==> src/rtl/serial_adder_n_pkg.sv <==
// rtl/serial_adder_n_pkg.sv - shared FSM state encoding for the bit-serial adder
// Purpose: holds the 2-bit IDLE/RUN/DONE state encoding used by serial_adder_n.
// Ports: none (package).
package serial_adder_n_pkg;

  localparam int STATE_W = 2;

  typedef enum logic [STATE_W-1:0] {
    ST_IDLE = 2'd0,
    ST_RUN  = 2'd1,
    ST_DONE = 2'd2
  } state_e;

endpackage

==> src/rtl/serial_adder_n_if.sv <==
// rtl/serial_adder_n_if.sv - request/result bundle of the bit-serial adder
// Purpose: groups the start handshake, operands and registered results.
// Ports (master = requester, slave = adder):
//   start, sub, a, b, cin : master -> slave
//   busy, done, sum, cout, ovf : slave -> master
interface serial_adder_n_if #(
  parameter int WIDTH = 8
);

  logic             start;
  logic             sub;
  logic [WIDTH-1:0] a;
  logic [WIDTH-1:0] b;
  logic             cin;
  logic             busy;
  logic             done;
  logic [WIDTH-1:0] sum;
  logic             cout;
  logic             ovf;

  modport master (
    output start, sub, a, b, cin,
    input  busy, done, sum, cout, ovf
  );

  modport slave (
    input  start, sub, a, b, cin,
    output busy, done, sum, cout, ovf
  );

endinterface

==> src/rtl/serial_adder_n_full_adder_cell.sv <==
// rtl/serial_adder_n_full_adder_cell.sv - single-bit combinational full adder
// Purpose: the one adder cell the serial adder iterates over every bit.
// Ports:
//   a_i, b_i, cin_i : operand bits and carry in
//   s_o             : sum bit
//   co_o            : carry out (majority of the three inputs)
module full_adder_cell (
  input  logic a_i,
  input  logic b_i,
  input  logic cin_i,
  output logic s_o,
  output logic co_o
);

  assign s_o  = a_i ^ b_i ^ cin_i;
  assign co_o = (a_i & b_i) | (a_i & cin_i) | (b_i & cin_i);

endmodule

==> src/rtl/serial_adder_n.sv <==
// rtl/serial_adder_n.sv - bit-serial adder/subtractor, LSB first, one bit per clock
// Purpose: adds or subtracts two WIDTH-bit operands with a single full-adder
//   cell, WIDTH clocks per operation, with start/busy/done handshake, carry
//   out and signed overflow.
// Ports:
//   clk   : rising-edge clock
//   rst_n : synchronous reset, active-low
//   bus   : slave side of serial_adder_n_if (start/sub/a/b/cin in,
//           busy/done/sum/cout/ovf out)
module serial_adder_n
  import serial_adder_n_pkg::*;
#(
  parameter int WIDTH = 8
) (
  input  logic              clk,
  input  logic              rst_n,
  serial_adder_n_if.slave   bus
);

  localparam int                CNT_W = $clog2(WIDTH + 1);
  localparam logic [CNT_W-1:0]  LAST  = CNT_W'(WIDTH - 1);

  state_e             state_q, state_d;
  logic [CNT_W-1:0]   cnt_q, cnt_d;
  logic [WIDTH-1:0]   a_q, a_d;
  logic [WIDTH-1:0]   b_q, b_d;
  logic               carry_q, carry_d;
  logic [WIDTH-1:0]   res_q, res_d;
  logic [WIDTH-1:0]   sum_q, sum_d;
  logic               cout_q, cout_d;
  logic               ovf_q, ovf_d;
  logic               fa_s, fa_co;

  full_adder_cell u_fa (
    .a_i   (a_q[0]),
    .b_i   (b_q[0]),
    .cin_i (carry_q),
    .s_o   (fa_s),
    .co_o  (fa_co)
  );

  always_comb begin
    state_d = state_q;
    cnt_d   = cnt_q;
    a_d     = a_q;
    b_d     = b_q;
    carry_d = carry_q;
    res_d   = res_q;
    sum_d   = sum_q;
    cout_d  = cout_q;
    ovf_d   = ovf_q;

    case (state_q)
      ST_IDLE, ST_DONE: begin
        if (bus.start) begin
          // Subtract is a + ~b + 1: invert B once at load and seed carry with 1.
          a_d     = bus.a;
          b_d     = bus.sub ? ~bus.b : bus.b;
          carry_d = bus.sub ? 1'b1 : bus.cin;
          cnt_d   = '0;
          state_d = ST_RUN;
        end else begin
          state_d = ST_IDLE;
        end
      end
      ST_RUN: begin
        a_d              = a_q >> 1;
        b_d              = b_q >> 1;
        carry_d          = fa_co;
        res_d            = res_q >> 1;
        res_d[WIDTH-1]   = fa_s;
        cnt_d            = cnt_q + 1'b1;
        if (cnt_q == LAST) begin
          // On the MSB step carry_q is the carry into the MSB, so ovf needs
          // no extra storage.
          sum_d   = res_d;
          cout_d  = fa_co;
          ovf_d   = carry_q ^ fa_co;
          state_d = ST_DONE;
        end
      end
      default: state_d = ST_IDLE;
    endcase
  end

  always_ff @(posedge clk) begin
    if (!rst_n) begin
      state_q <= ST_IDLE;
      cnt_q   <= '0;
      a_q     <= '0;
      b_q     <= '0;
      carry_q <= 1'b0;
      res_q   <= '0;
      sum_q   <= '0;
      cout_q  <= 1'b0;
      ovf_q   <= 1'b0;
    end else begin
      state_q <= state_d;
      cnt_q   <= cnt_d;
      a_q     <= a_d;
      b_q     <= b_d;
      carry_q <= carry_d;
      res_q   <= res_d;
      sum_q   <= sum_d;
      cout_q  <= cout_d;
      ovf_q   <= ovf_d;
    end
  end

  assign bus.busy = (state_q == ST_RUN);
  assign bus.done = (state_q == ST_DONE);
  assign bus.sum  = sum_q;
  assign bus.cout = cout_q;
  assign bus.ovf  = ovf_q;

endmodule

==> src/flat_wrapper.sv <==
// flat-port wrapper written by rule: the top's interface ports become plain ports
module serial_adder_n_flat import serial_adder_n_pkg::*;
#(
  parameter int WIDTH = 8
)
  (clk, rst_n, bus_start, bus_sub, bus_a, bus_b, bus_cin, bus_busy, bus_done, bus_sum, bus_cout, bus_ovf);
  serial_adder_n_if #(.WIDTH(WIDTH)) bus_i ();
  input  logic clk;
  input  logic rst_n;
  input wire logic [$bits(bus_i.start)-1:0] bus_start;
  input wire logic [$bits(bus_i.sub)-1:0] bus_sub;
  input wire logic [$bits(bus_i.a)-1:0] bus_a;
  input wire logic [$bits(bus_i.b)-1:0] bus_b;
  input wire logic [$bits(bus_i.cin)-1:0] bus_cin;
  output wire logic [$bits(bus_i.busy)-1:0] bus_busy;
  output wire logic [$bits(bus_i.done)-1:0] bus_done;
  output wire logic [$bits(bus_i.sum)-1:0] bus_sum;
  output wire logic [$bits(bus_i.cout)-1:0] bus_cout;
  output wire logic [$bits(bus_i.ovf)-1:0] bus_ovf;
  assign bus_i.start = bus_start;
  assign bus_i.sub = bus_sub;
  assign bus_i.a = bus_a;
  assign bus_i.b = bus_b;
  assign bus_i.cin = bus_cin;
  assign bus_busy = bus_i.busy;
  assign bus_done = bus_i.done;
  assign bus_sum = bus_i.sum;
  assign bus_cout = bus_i.cout;
  assign bus_ovf = bus_i.ovf;
  serial_adder_n #(.WIDTH(WIDTH)) u_core (.clk(clk), .rst_n(rst_n), .bus(bus_i));
endmodule
==> config.mk <==
export PLATFORM = ihp-sg13g2
export DESIGN_NAME = serial_adder_n_flat
export DESIGN_NICKNAME = d
export VERILOG_FILES = /design/src/rtl/serial_adder_n_pkg.sv /design/src/rtl/serial_adder_n_if.sv /design/src/rtl/serial_adder_n_full_adder_cell.sv /design/src/rtl/serial_adder_n.sv /design/src/flat_wrapper.sv
export SDC_FILE = /design/constraint.sdc
export NUM_CORES = 1
export LEC_CHECK = 0
export BUFFER_PORTS_ARGS = -buffer_cell sg13g2_buf_2
export CAP_MARGIN = 15
export CORE_UTILIZATION = 56
export CTS_CLUSTER_SIZE = 8
export DETAILED_ROUTE_END_ITERATION = 10
export GPL_TIMING_DRIVEN = 0
export PLACE_DENSITY = 0.88
export SETUP_SLACK_MARGIN = 0.05
export SYNTH_ARGS = -nofsm -noshare
export SYNTH_HDL_FRONTEND = slang
export SYNTH_SLANG_ARGS = --single-unit
==> constraint.sdc <==
create_clock -name clk -period 1.1 [get_ports clk]
set_clock_uncertainty 0.05 [all_clocks]
set_input_delay 0.22 -clock clk [delete_from_list [all_inputs] [get_ports clk]]
set_output_delay 0.22 -clock clk [all_outputs]
set_load 0.02 [all_outputs]
* After elaboration in Yosys (flattened, before gate mapping)
Cells that the tools add are included.
Word-level totals: logic and storage cells 42, bits of input ports 21, output and inout bits 12, flip-flop bits (word level) 41
Operators by class: reductions and logical operators 5, bitwise logic cells 9, add/sub/neg operators 1, mux-type cells 13, equal/unequal tests 5
Operator list (number):
- one-hot mux 8 bit (2 select lines) | 2
- 2-to-1 mux 8 bit | 3
- NOT 8 bit | 1
- one-hot mux 4 bit (2 select lines) | 1
- adder 4 x 1 -> 4 bit, second input constant | 1
- equality test 4 x 3 -> 1 bit, second input constant | 1
- 2-to-1 mux 4 bit | 1
- one-hot mux 2 bit (2 select lines) | 1
- AND reduction 2 bit | 2
- AND 1 bit | 3
- 2-to-1 mux 1 bit | 3
- XOR 1 bit | 3
- equality test 2 x 1 -> 1 bit, second input constant | 1
- equality test 2 bit, second input constant | 1
- logical NOT 2 bit | 1
- 2-to-1 mux 2 bit | 1
- inequality test 2 x 1 -> 1 bit, second input constant | 1
- inequality test 2 bit, second input constant | 1
- bitwise OR 1 bit | 2
- one-hot mux 1 bit (2 select lines) | 1
- nonzero test 2 bit | 1
- OR reduction 2 bit | 1

* Longest topological paths before layout
Gate-level depths: netlist of the first run.
depth in word-level cells 4, gate-level depth with buffers 6, depth with buffers taken out 5

* By module
From an unflattened synthesis of the first run, not the netlist that was laid out.
Unflattened totals: cells, all modules 202, area, all modules 3604.6 µm²
By module, submodules not included:
- serial_adder_n | cells an instance 197, seq. area each 1959.6 µm², instances 1, area each 3552.0 µm²
- full_adder_cell | cells an instance 5, seq. area each 0.0 µm², instances 1, area each 52.6 µm²

* Worst setup path before layout of the first run
Ideal clock, no wire load.
path kind register -> register, from register u_core.state_q[1], to register u_core.sum_q[4] (netlist: u_core.bus.sum[4]), stages on the path, launching flop included 7, slack 0.133 ns, library setup time 0.128 ns, buffers on the path 2, clock period less this slack 0.967 ns, data required time 0.922 ns, arrival 0.789 ns, cells stage by stage dfrbpq_1 -> nand2b_2 -> buf_4 -> nor3_2 -> buf_8 -> nand2b_1 -> a21oi_2
On the way: cells in the longest elaborated chain, start to end 2
Ends and longest elaborated chain:
- start: declaration | RTL line serial_adder_n.sv:23 | state_e state_q, state_d;
- start signal: assignment | RTL line serial_adder_n.sv:98 | state_q <= state_d;
- equality test 2 x 1 -> 1 bit | RTL line serial_adder_n.sv:53 | case (state_q)
- AND reduction 2 bit (no source line)
- end signal: assignment | RTL line serial_adder_n.sv:104 | sum_q <= sum_d;
- end: declaration | RTL line serial_adder_n.sv:29 | logic [WIDTH-1:0] sum_q, sum_d;
Every way passes these cells. A chain may end at the register's enable or synchronous reset.

* Final worst setup path of the first run
from register u_core.state_q[1], to register u_core.cnt_q[2]
On the way: cells in the longest elaborated chain, start to end 4, elaborated cells on any way between the ends 8
Ends and longest elaborated chain:
- equality test 2 bit / logical NOT 2 bit (equally long branches) | RTL line serial_adder_n.sv:53
- OR reduction 2 bit | RTL line serial_adder_n.sv:53
- inequality test 2 bit (no source line) / nonzero test 2 bit (equally long branches)
- AND reduction 2 bit (no source line)
- end signal: assignment | RTL line serial_adder_n.sv:99 | cnt_q <= cnt_d;
- end: declaration | RTL line serial_adder_n.sv:24 | logic [CNT_W-1:0] cnt_q, cnt_d;
Several ways; a longest one is shown, not always the timed one.

==> flow_summary.ini, run 1 <==
[routing]
drc = 0
vias = 1793
drt_iter0_markers = 140
ant_nets = 0
avgViaCountPerCell = 5.71
drt_wl_total_um = 7550
drt_pre_antenna_iters = 4
routedWlPerCell_um = 24.1

[global_route]
grtUsageTotal = 0.0828
grt.overflow.total = 0
antenna_found_initial = 0
grt_pass1_vias = 1736
grt_max_degree = 9
grt_pass1_wl_um = 11500

[clock_network]
clk_path_buf_depth = 2
cts_made_buffers = 9
htreeDepth = 3
root_buffer = buf_4
clk_pin_slew_worst_paths_ns = 0.04
insertion_delay_ns = 0.23
cts_tree = built
cts_sinks = 40

[yosys]
synth_top_area_share = 0.554
yosysWarningCount = 1
synth_top_area_cell = dfrbpq_1
synth_area_leaders = dfrbpq_1, a21oi_1, nand2_1, a22oi_1, a21oi_2
synth_common_cells = dfrbpq_1, nand2_1, a21oi_1
netlist-cell-type-count = 29
synth-main-ff-cell = dfrbpq_1
syn_area_per_cell_sq_um = 17.8
yosysMostFrequentCell = dfrbpq_1
synth_area_sq_mm = 0.00354
synthCells = 199
seq_area_frac_synth = 0.554
synth_seq_cells = 40

[power_and_ir_drop]
sw_frac_of_total = 0.174
worst_ir_drop_vdd_v = 0.00474
p_per_area_mw_per_mm2 = 617
p_comb_frac = 0.116
pwr-share-seq = 0.678
p_switching_mw = 0.529
power_leakage_nw = 108
power_mw = 3.04
clkPwrFrac = 0.206
p_int_mw = 2.51

[sta]
period_share = 1.04
hold_violations = 0
slew-limit-headroom = 0.903
slew_violations = 0
drv_fanout = 0
rsz0062_at_grt = yes
fmax_mhz = 875
worstMarginPinSlew_ns = 0.244
holdWs_ns = 0.0982
worst_slack_ns = -0.0426
min_period_ns = 1.14
setup_violations = 1

[layout]
utilization = 0.823
antenna_cells = 0
stdcell_count = 314
layout.nets = 337
drive_gt1_frac = 0.325
area_growth_pct = 39.2

[critical_path]
critPathRequiredTime_ns = 1.15
cp-end-kind = flop
crit_top_cell = buf_1
critical_path.slowest_cell = dfrbpq_1
startpoint_type = flop
worstPathBufferInverterCount = 4
reg2reg_from = u_core.state_q[1]$_SDFFE_PN0P_
cp.arrival_ns = 1.19
critPathLaunch = u_core.state_q[1]$_SDFFE_PN0P_
slowest_delay_ns = 0.18
path_cells = nand2b_2 > buf_2 > inv_4 > buf_1 > buf_1 > nand3_1 > xor2_1 > nor3_2
critPathKind = reg2reg
critPathMaxFanout = 6
cp_top_family = simple AND/OR/NAND/NOR gates

[status]
outcome = complete, but fails checks
violations = negative setup slack

[placed_design]
dp.cells = 284
dp_hpwl_um = 4640
place_congestion = 0.470
dp_slack_ns = -0.444
portBuffers = 31

[hold_path]
hold_class = in2reg
worstHoldStart = rst_n

[flow_run]
drv_cap = 0

[floorplan]
dieArea_sq_mm = 0.0131
io_pins = 33
rows = 20
tap_cells = 0
initial_core_util = 0.591
die_w_um = 114
core_sq_mm = 0.00599
chipHeight_um = 114
==> through the flow <==
| step | setup TNS (ns) | instance area (sq um) |
|---|---|---|
| 2_1_floorplan | 0 | 3820 |
| 3_3_place_gp | -0.490 | 4100 |
| 3_5_place_dp | -8.54 | 4210 |
| 4_1_cts | -0.334 | 4740 |
| 5_1_grt | -0.320 | 4930 |
| 6_report | -0.0426 | 4930 |
==> cells in the final DEF, fill, tap and decap left out, drive strengths merged <==
cell    Yosys  final
xnor2       2      2
inv         3      3
a221oi      1      1
xor2        9      9
nand3b      2      2
or2         1      1
tiehi       1     40
nor3        2      2
and3        1      1
o21ai       4      4
nor2        9      9
buf        13     89
a21oi      36     36
nand2b     13     13
nand2      40     40
a22oi      16     16
nand3       2      2
and2        2      2
dfrbpq     40     40
nor2b       2      2
==> area by class of cell <==
class | instances | area (sq um)
sequential | 40 | 1970
fill | 218 | 1060
buffer | 13 | 221
inverter | 3 | 21.8
tie | 40 | 290
clock buffer | 9 | 131
multi-input combinational | 142 | 1480
timing repair buffer | 67 | 813
==> sequential cells by signal, indices dropped and copies added (netlist names) <==
register	flops
u_core.carry_q	1
u_core.bus.cout	1
u_core.cnt_q	4
u_core.b_q	8
u_core.res_q	7
u_core.state_q	2
u_core.a_q	8
u_core.bus.ovf	1
u_core.bus.sum	8
==> cells by family (layout without fill, tap and decap cells) <==
group / count (synthesis) / count (layout) / share of synthesized area
AND/OR/NAND/NOR: 74 / 74 / 0.181
AO/OA/AOI/OAI: 57 / 57 / 0.170
XOR/XNOR: 11 / 11 / 0.0451
other: 1 / 40 / 0.00205
flip-flops: 40 / 40 / 0.554
buffers and inverters: 16 / 92 / 0.0487
==> repair_timing <==
| action | 4_1_cts | 5_1_grt |
|---|---|---|
| gates cloned | 0 | 0 |
| hold buffers | 0 | 0 |
| pin swaps | 5 | 9 |
| setup endpoints to repair | 39 | 40 |
| setup buffers | 18 | 10 |
| gates resized for setup | 36 | 32 |
| endpoints found under the hold margin | 0 | 0 |
==> metal layers <==
metal / vias up / wire length [um] / global-route usage
Metal5: - / 0 / 0
Metal1: 901 / - / -
Metal2: 812 / 4160 / 0.229
Metal3: 80 / 3000 / 0.114
Metal4: 0 / 394 / 0.00295
==> path summary, 6_finish.rpt <==
path / end / slack [ns] / depth (start not counted)
worst max-delay path: u_core.cnt_q[2]$_SDFFE_PN0P_ / -0.04 / 8
worst min-delay path: u_core.state_q[1]$_SDFFE_PN0P_ / 0.1 / 2
worst max register to register: u_core.cnt_q[2]$_SDFFE_PN0P_ / -0.04 / 8
worst min register to register: u_core.b_q[4]$_SDFFE_PN0P_ / 0.26 / 2
==> power groups by stage <==
stage / Clock [mW] / Sequential, mW / Combinational (mW)
after global placement: 0 / 2.08 / 0.201
after floorplan: 0 / 2.07 / 0.146
after CTS: 0.627 / 2.06 / 0.303
after global routing: 0.689 / 2.06 / 0.381
after detailed placement: 0 / 2.08 / 0.222
final: 0.626 / 2.06 / 0.352
No activity file was read; power rests on OpenSTA's default activity.
==> run 2, diff against run 1 <==
- CORE_UTILIZATION: 56 -> 51
- PLACE_DENSITY: 0.88 -> 0.85
- clock period: 1.1 -> 1 ns (I/O delays scaled with it)
==> run 2 against run 1 <==
Against the previous run: the flow still finishes with violations (negative setup slack); clock power rose by 7.5%; core utilization fell by 6.1 points; first-iteration DRC count did not move; routed wire length fell by 0.58%; via count fell by 3.0%; critical path type unchanged; largest power group unchanged; highest routed layer is now Metal5.
==> flow_summary.ini, run 2 (same netlist as run 1, synthesis figures left out) <==
[power_and_ir_drop]
worst_ir_drop_vdd_v = 0.00627
p_int_mw = 2.77
power_leakage_nw = 141
p_switching_mw = 0.572
p_per_area_mw_per_mm2 = 670
p_comb_frac = 0.120
clkPwrFrac = 0.201
sw_frac_of_total = 0.171
pwr-share-seq = 0.679

[floorplan]
initial_core_util = 0.540
rows = 21
io_pins = 33
die_w_um = 118
dieArea_sq_mm = 0.0140
core_sq_mm = 0.00655
tap_cells = 0
chipHeight_um = 118

[clock_network]
cts_tree = built
root_buffer = buf_4
htreeDepth = 3
clk_path_buf_depth = 2
cts_hold_buf = 0
insertion_delay_ns = 0.22
cts_made_buffers = 9
clk_pin_slew_worst_paths_ns = 0.04
cts_sinks = 40

[critical_path]
critPathRequiredTime_ns = 1.05
startpoint_type = flop
critPathKind = reg2reg
critPathMaxFanout = 8
cp-end-kind = flop
cp.arrival_ns = 1.12

[layout]
multi_input_area_sq_mm = 0.00152
area_growth_pct = 41.2
drive_gt1_frac = 0.378
stdcell_count = 312
final_cell_mix = tiehi, dfrbpq_1, buf_2, buf_1, nand2_2
layout_commonest_cell = tiehi
final_area_sq_mm = 0.00500
antenna_cells = 0
n_fill_cell = 255
layout.nets = 335
regArea_sq_mm = 0.00197

[flow_run]
drv_cap = 0

[sta]
worst_slack_ns = -0.0665
setup_violations = 23
worstMarginPinSlew_ns = 0.228
min_period_ns = 1.07
slew-limit-headroom = 0.909
slew_violations = 0
hold_violations = 0
period_share = 1.07
drv_fanout = 0
rsz0062_at_grt = yes
fmax_mhz = 938

[routing]
vias = 1739
metal2Wirelength_um = 4350
dr_wl_metal3_um = 2750
wl_metal4_um = 405
drc = 0
routedWlPerCell_um = 24.1
ant_nets = 0
drt_pre_antenna_iters = 5
drt_wl_total_um = 7510
avgViaCountPerCell = 5.57
drt_iter0_markers = 140

[placed_design]
place_congestion = 0.466
dpl_cell_area_sq_mm = 0.00421
dp_hpwl_um = 4780
portBuffers = 31
dp.cells = 284

[global_route]
antenna_found_initial = 0
grt.overflow.total = 0
grt_pass1_vias = 1743
grt_max_degree = 9
grt_pass1_wl_um = 11300
grtUsageTotal = 0.0746

[hold_path]
hold_class = in2reg

[status]
violations = negative setup slack
outcome = complete, but fails checks
## run 2: final cells by class
| cell class | instances | share of cell area |
|---|---|---|
| plain buffers | 12 | 0.0432 |
| tie cells | 40 | 0.0581 |
| flip-flops and latches | 40 | 0.394 |
| inverters | 3 | 0.00363 |
| clock buffers | 9 | 0.0262 |
| repair buffers | 66 | 0.170 |
| multi-input cells | 142 | 0.305 |
## run 2: worst paths after layout
kind | slack (ns) | cells after the start | startpoint | endpoint
worst min-delay path | 0.11 | 2 | rst_n | u_core.state_q[1]$_SDFFE_PN0P_
worst min register to register | 0.25 | 2 | u_core.a_q[6]$_SDFFE_PN0P_ | u_core.a_q[6]$_SDFFE_PN0P_
worst max-delay path | -0.07 | 7 | u_core.state_q[1]$_SDFFE_PN0P_ | u_core.bus.sum[3]$_SDFFE_PN0P_
worst max register to register | -0.07 | 7 | u_core.state_q[1]$_SDFFE_PN0P_ | u_core.bus.sum[3]$_SDFFE_PN0P_
## run 2: per-layer routing
layer	share of wire	global-route usage
Metal2	0.58	0.211
Metal3	0.37	0.0986
Metal4	0.054	0.00340
Metal5	0.00027	0
## run 2: worst max-delay path: stages (launching register included)
cell and delay (ns):
dfrbpq_1 0.18, nand2b_2 0.12, buf_8 0.09, nor3_2 0.16, buf_8 0.14, buf_16 0.07
nand2b_1 0.07, a21oi_2 0.06
## run 2: power by group through the flow
stage	Combinational, mW	Clock, mW	Sequential (mW)
after floorplan	0.161	0	2.28
final	0.403	0.673	2.27
after CTS	0.353	0.694	2.27
after detailed placement	0.245	0	2.29
after global routing	0.434	0.755	2.27
after global placement	0.222	0	2.29
## run 2: metrics by stage
stage,TNS (ns),hold WS (ns),utilization,setup WS [ns],total power [mW]
floorplan,0,0.223,-,0.0516,2.44
global placement,-2.13,0.234,0.626,-0.141,2.51
detailed placement,-10.81,0.238,0.643,-0.528,2.54
CTS,-0.517,0.0717,0.733,-0.0482,3.31
global route,-2.75,0.0863,0.762,-0.132,3.46
finish,-0.870,0.107,0.762,-0.0665,3.35
## run 2: timing repair
item                       4_1_cts  5_1_grt
resized for setup               47       36
setup buffers                   19        6
pin swaps                        9       12
setup endpoints to repair       39       42
==> run 3, diff against run 2 <==
- REMOVE_ABC_BUFFERS: not set -> 1
==> run 3 against run 2 <==
Against the previous run: sequential power about the same; first-iteration DRC count is 52% lower; the flow still finishes with violations (negative setup slack); critical path type unchanged; combinational power down 8.2%; routed wire length decreased by 10%; total power shrank 1.0%; die area unchanged; largest cell class unchanged; non-clock buffer count down 8; fmax up 3.1%; final area decreased by 2.3%; via count decreased by 5.3%.
==> flow_summary.ini, run 3 (same netlist as run 1, synthesis figures left out) <==
[clock_network]
cts_tree = built
clk_pin_slew_worst_paths_ns = 0.04
cts_made_buffers = 9
cts_hold_buf = 0
cts_sinks = 40
insertion_delay_ns = 0.23
root_buffer = buf_4
htreeDepth = 3
clk_path_buf_depth = 2

[hold_path]
hold_class = in2reg

[global_route]
grt.overflow.total = 0
antenna_found_initial = 0
grtUsageTotal = 0.0691
grt_max_degree = 9
grt_pass1_vias = 1709
grt_pass1_wl_um = 10700

[power_and_ir_drop]
p_int_mw = 2.75
sw_frac_of_total = 0.170
p_comb_frac = 0.112
pwr-share-seq = 0.685
power_leakage_nw = 144
p_switching_mw = 0.563
p_per_area_mw_per_mm2 = 679
worst_ir_drop_vdd_v = 0.00423
clkPwrFrac = 0.203

[critical_path]
cp_top_family = buffers and inverters
critical_path.slowest_cell = dfrbpq_1
worstPathBufferInverterCount = 5
critPathMaxFanout = 6
slowest_delay_ns = 0.18
critPathRequiredTime_ns = 1.05
startpoint_type = flop
reg2reg_slack_ns = -0.03
cp.arrival_ns = 1.08
cp-end-kind = flop
crit_top_cell = buf_8
critPathKind = reg2reg
path_cells = nand2b_2 > buf_8 > inv_8 > buf_16 > nor2_2 > buf_8 > buf_8 > a22oi_1 > nor2_1

[layout]
final_area_sq_mm = 0.00488
final_cell_mix = tiehi, dfrbpq_1, buf_2, buf_1
stdcell_count = 304
layout_commonest_cell = tiehi
area_growth_pct = 37.9
drive_gt1_frac = 0.375
antenna_cells = 0
layout.nets = 327

[status]
outcome = complete, but fails checks
violations = negative setup slack

[placed_design]
dp_hpwl_um = 4580
dp_slack_ns = -0.669
dpl_cell_area_sq_mm = 0.00410
place_congestion = 0.494
dp.cells = 277
portBuffers = 32

[sta]
worstMarginPinSlew_ns = 0.240
drv_fanout = 0
setup_violations = 18
slew_violations = 0
fmax_mhz = 967
worst_slack_ns = -0.0344
setup_tns_ns = -0.322
slew-limit-headroom = 0.904
min_period_ns = 1.03
period_share = 1.03
hold_violations = 0
rsz0062_at_grt = yes

[flow_run]
drv_cap = 0

[routing]
drt_pre_antenna_iters = 4
ant_nets = 0
drc = 0
routedWlPerCell_um = 22.1
vias = 1646
drt_wl_total_um = 6730
drt_iter0_markers = 67
avgViaCountPerCell = 5.41

[floorplan]
core_sq_mm = 0.00655
initial_core_util = 0.540
io_pins = 33
die_w_um = 118
rows = 21
dieArea_sq_mm = 0.0140
chipHeight_um = 118
tap_cells = 0
-- run 3: cell count changes in the layout (fill, tap and decap cells not counted), moves of 4 or more --
cell / before / now
buf_8: 11 / 7
a21oi_2: 18 / 24
buf_4: 13 / 9
a21oi_1: 18 / 12
-- run 3: layout make-up --
class | instances | area (sq um)
clock buffer | 9 | 131
fill | 272 | 1670
inverter | 3 | 29.0
multi-input combinational | 142 | 1550
sequential | 40 | 1970
tie | 40 | 290
timing repair buffer | 70 | 909
-- run 3: power by group through the flow --
stage               Combinational, mW  Clock (mW)  Sequential, mW
finish                          0.370       0.672            2.27
global route                    0.398       0.752            2.27
CTS                             0.337       0.693            2.27
detailed placement              0.223           0            2.29
global placement                0.197           0            2.29
floorplan                       0.137           0            2.28
-- run 3: worst paths after layout --
kind | depth (start not counted) | end | start
max | 9 | u_core.b_q[7]$_SDFFE_PN0P_ | u_core.state_q[1]$_SDFFE_PN0P_
min | 2 | u_core.state_q[1]$_SDFFE_PN0P_ | rst_n
max reg2reg | 9 | u_core.b_q[7]$_SDFFE_PN0P_ | u_core.state_q[1]$_SDFFE_PN0P_
min reg2reg | 2 | u_core.b_q[2]$_SDFFE_PN0P_ | u_core.b_q[2]$_SDFFE_PN0P_
-- run 3: per-layer routing --
metal   routed length [um]  track usage  up-vias
Metal5                  11            0        -
Metal4                 130            0        2
Metal3                2780        0.104       28
Metal2                3800        0.182      735
Metal1                   -            -      881
-- run 3: stage by stage --
| stage | util | power [mW] | hold slack [ns] |
|---|---|---|---|
| floorplan | - | 2.42 | 0.223 |
| global placement | 0.604 | 2.49 | 0.232 |
| detailed placement | 0.626 | 2.51 | 0.242 |
| CTS | 0.730 | 3.30 | 0.0718 |
| global route | 0.744 | 3.42 | 0.0617 |
| finish | 0.744 | 3.31 | 0.0861 |
-- run 3: what timing repair did --
| item | in CTS | in global routing |
|---|---|---|
| pin swaps | 24 | 7 |
| resized for setup | 68 | 11 |
| setup buffers | 16 | 6 |
| cloned | 0 | 0 |
| setup endpoints to repair | 41 | 40 |
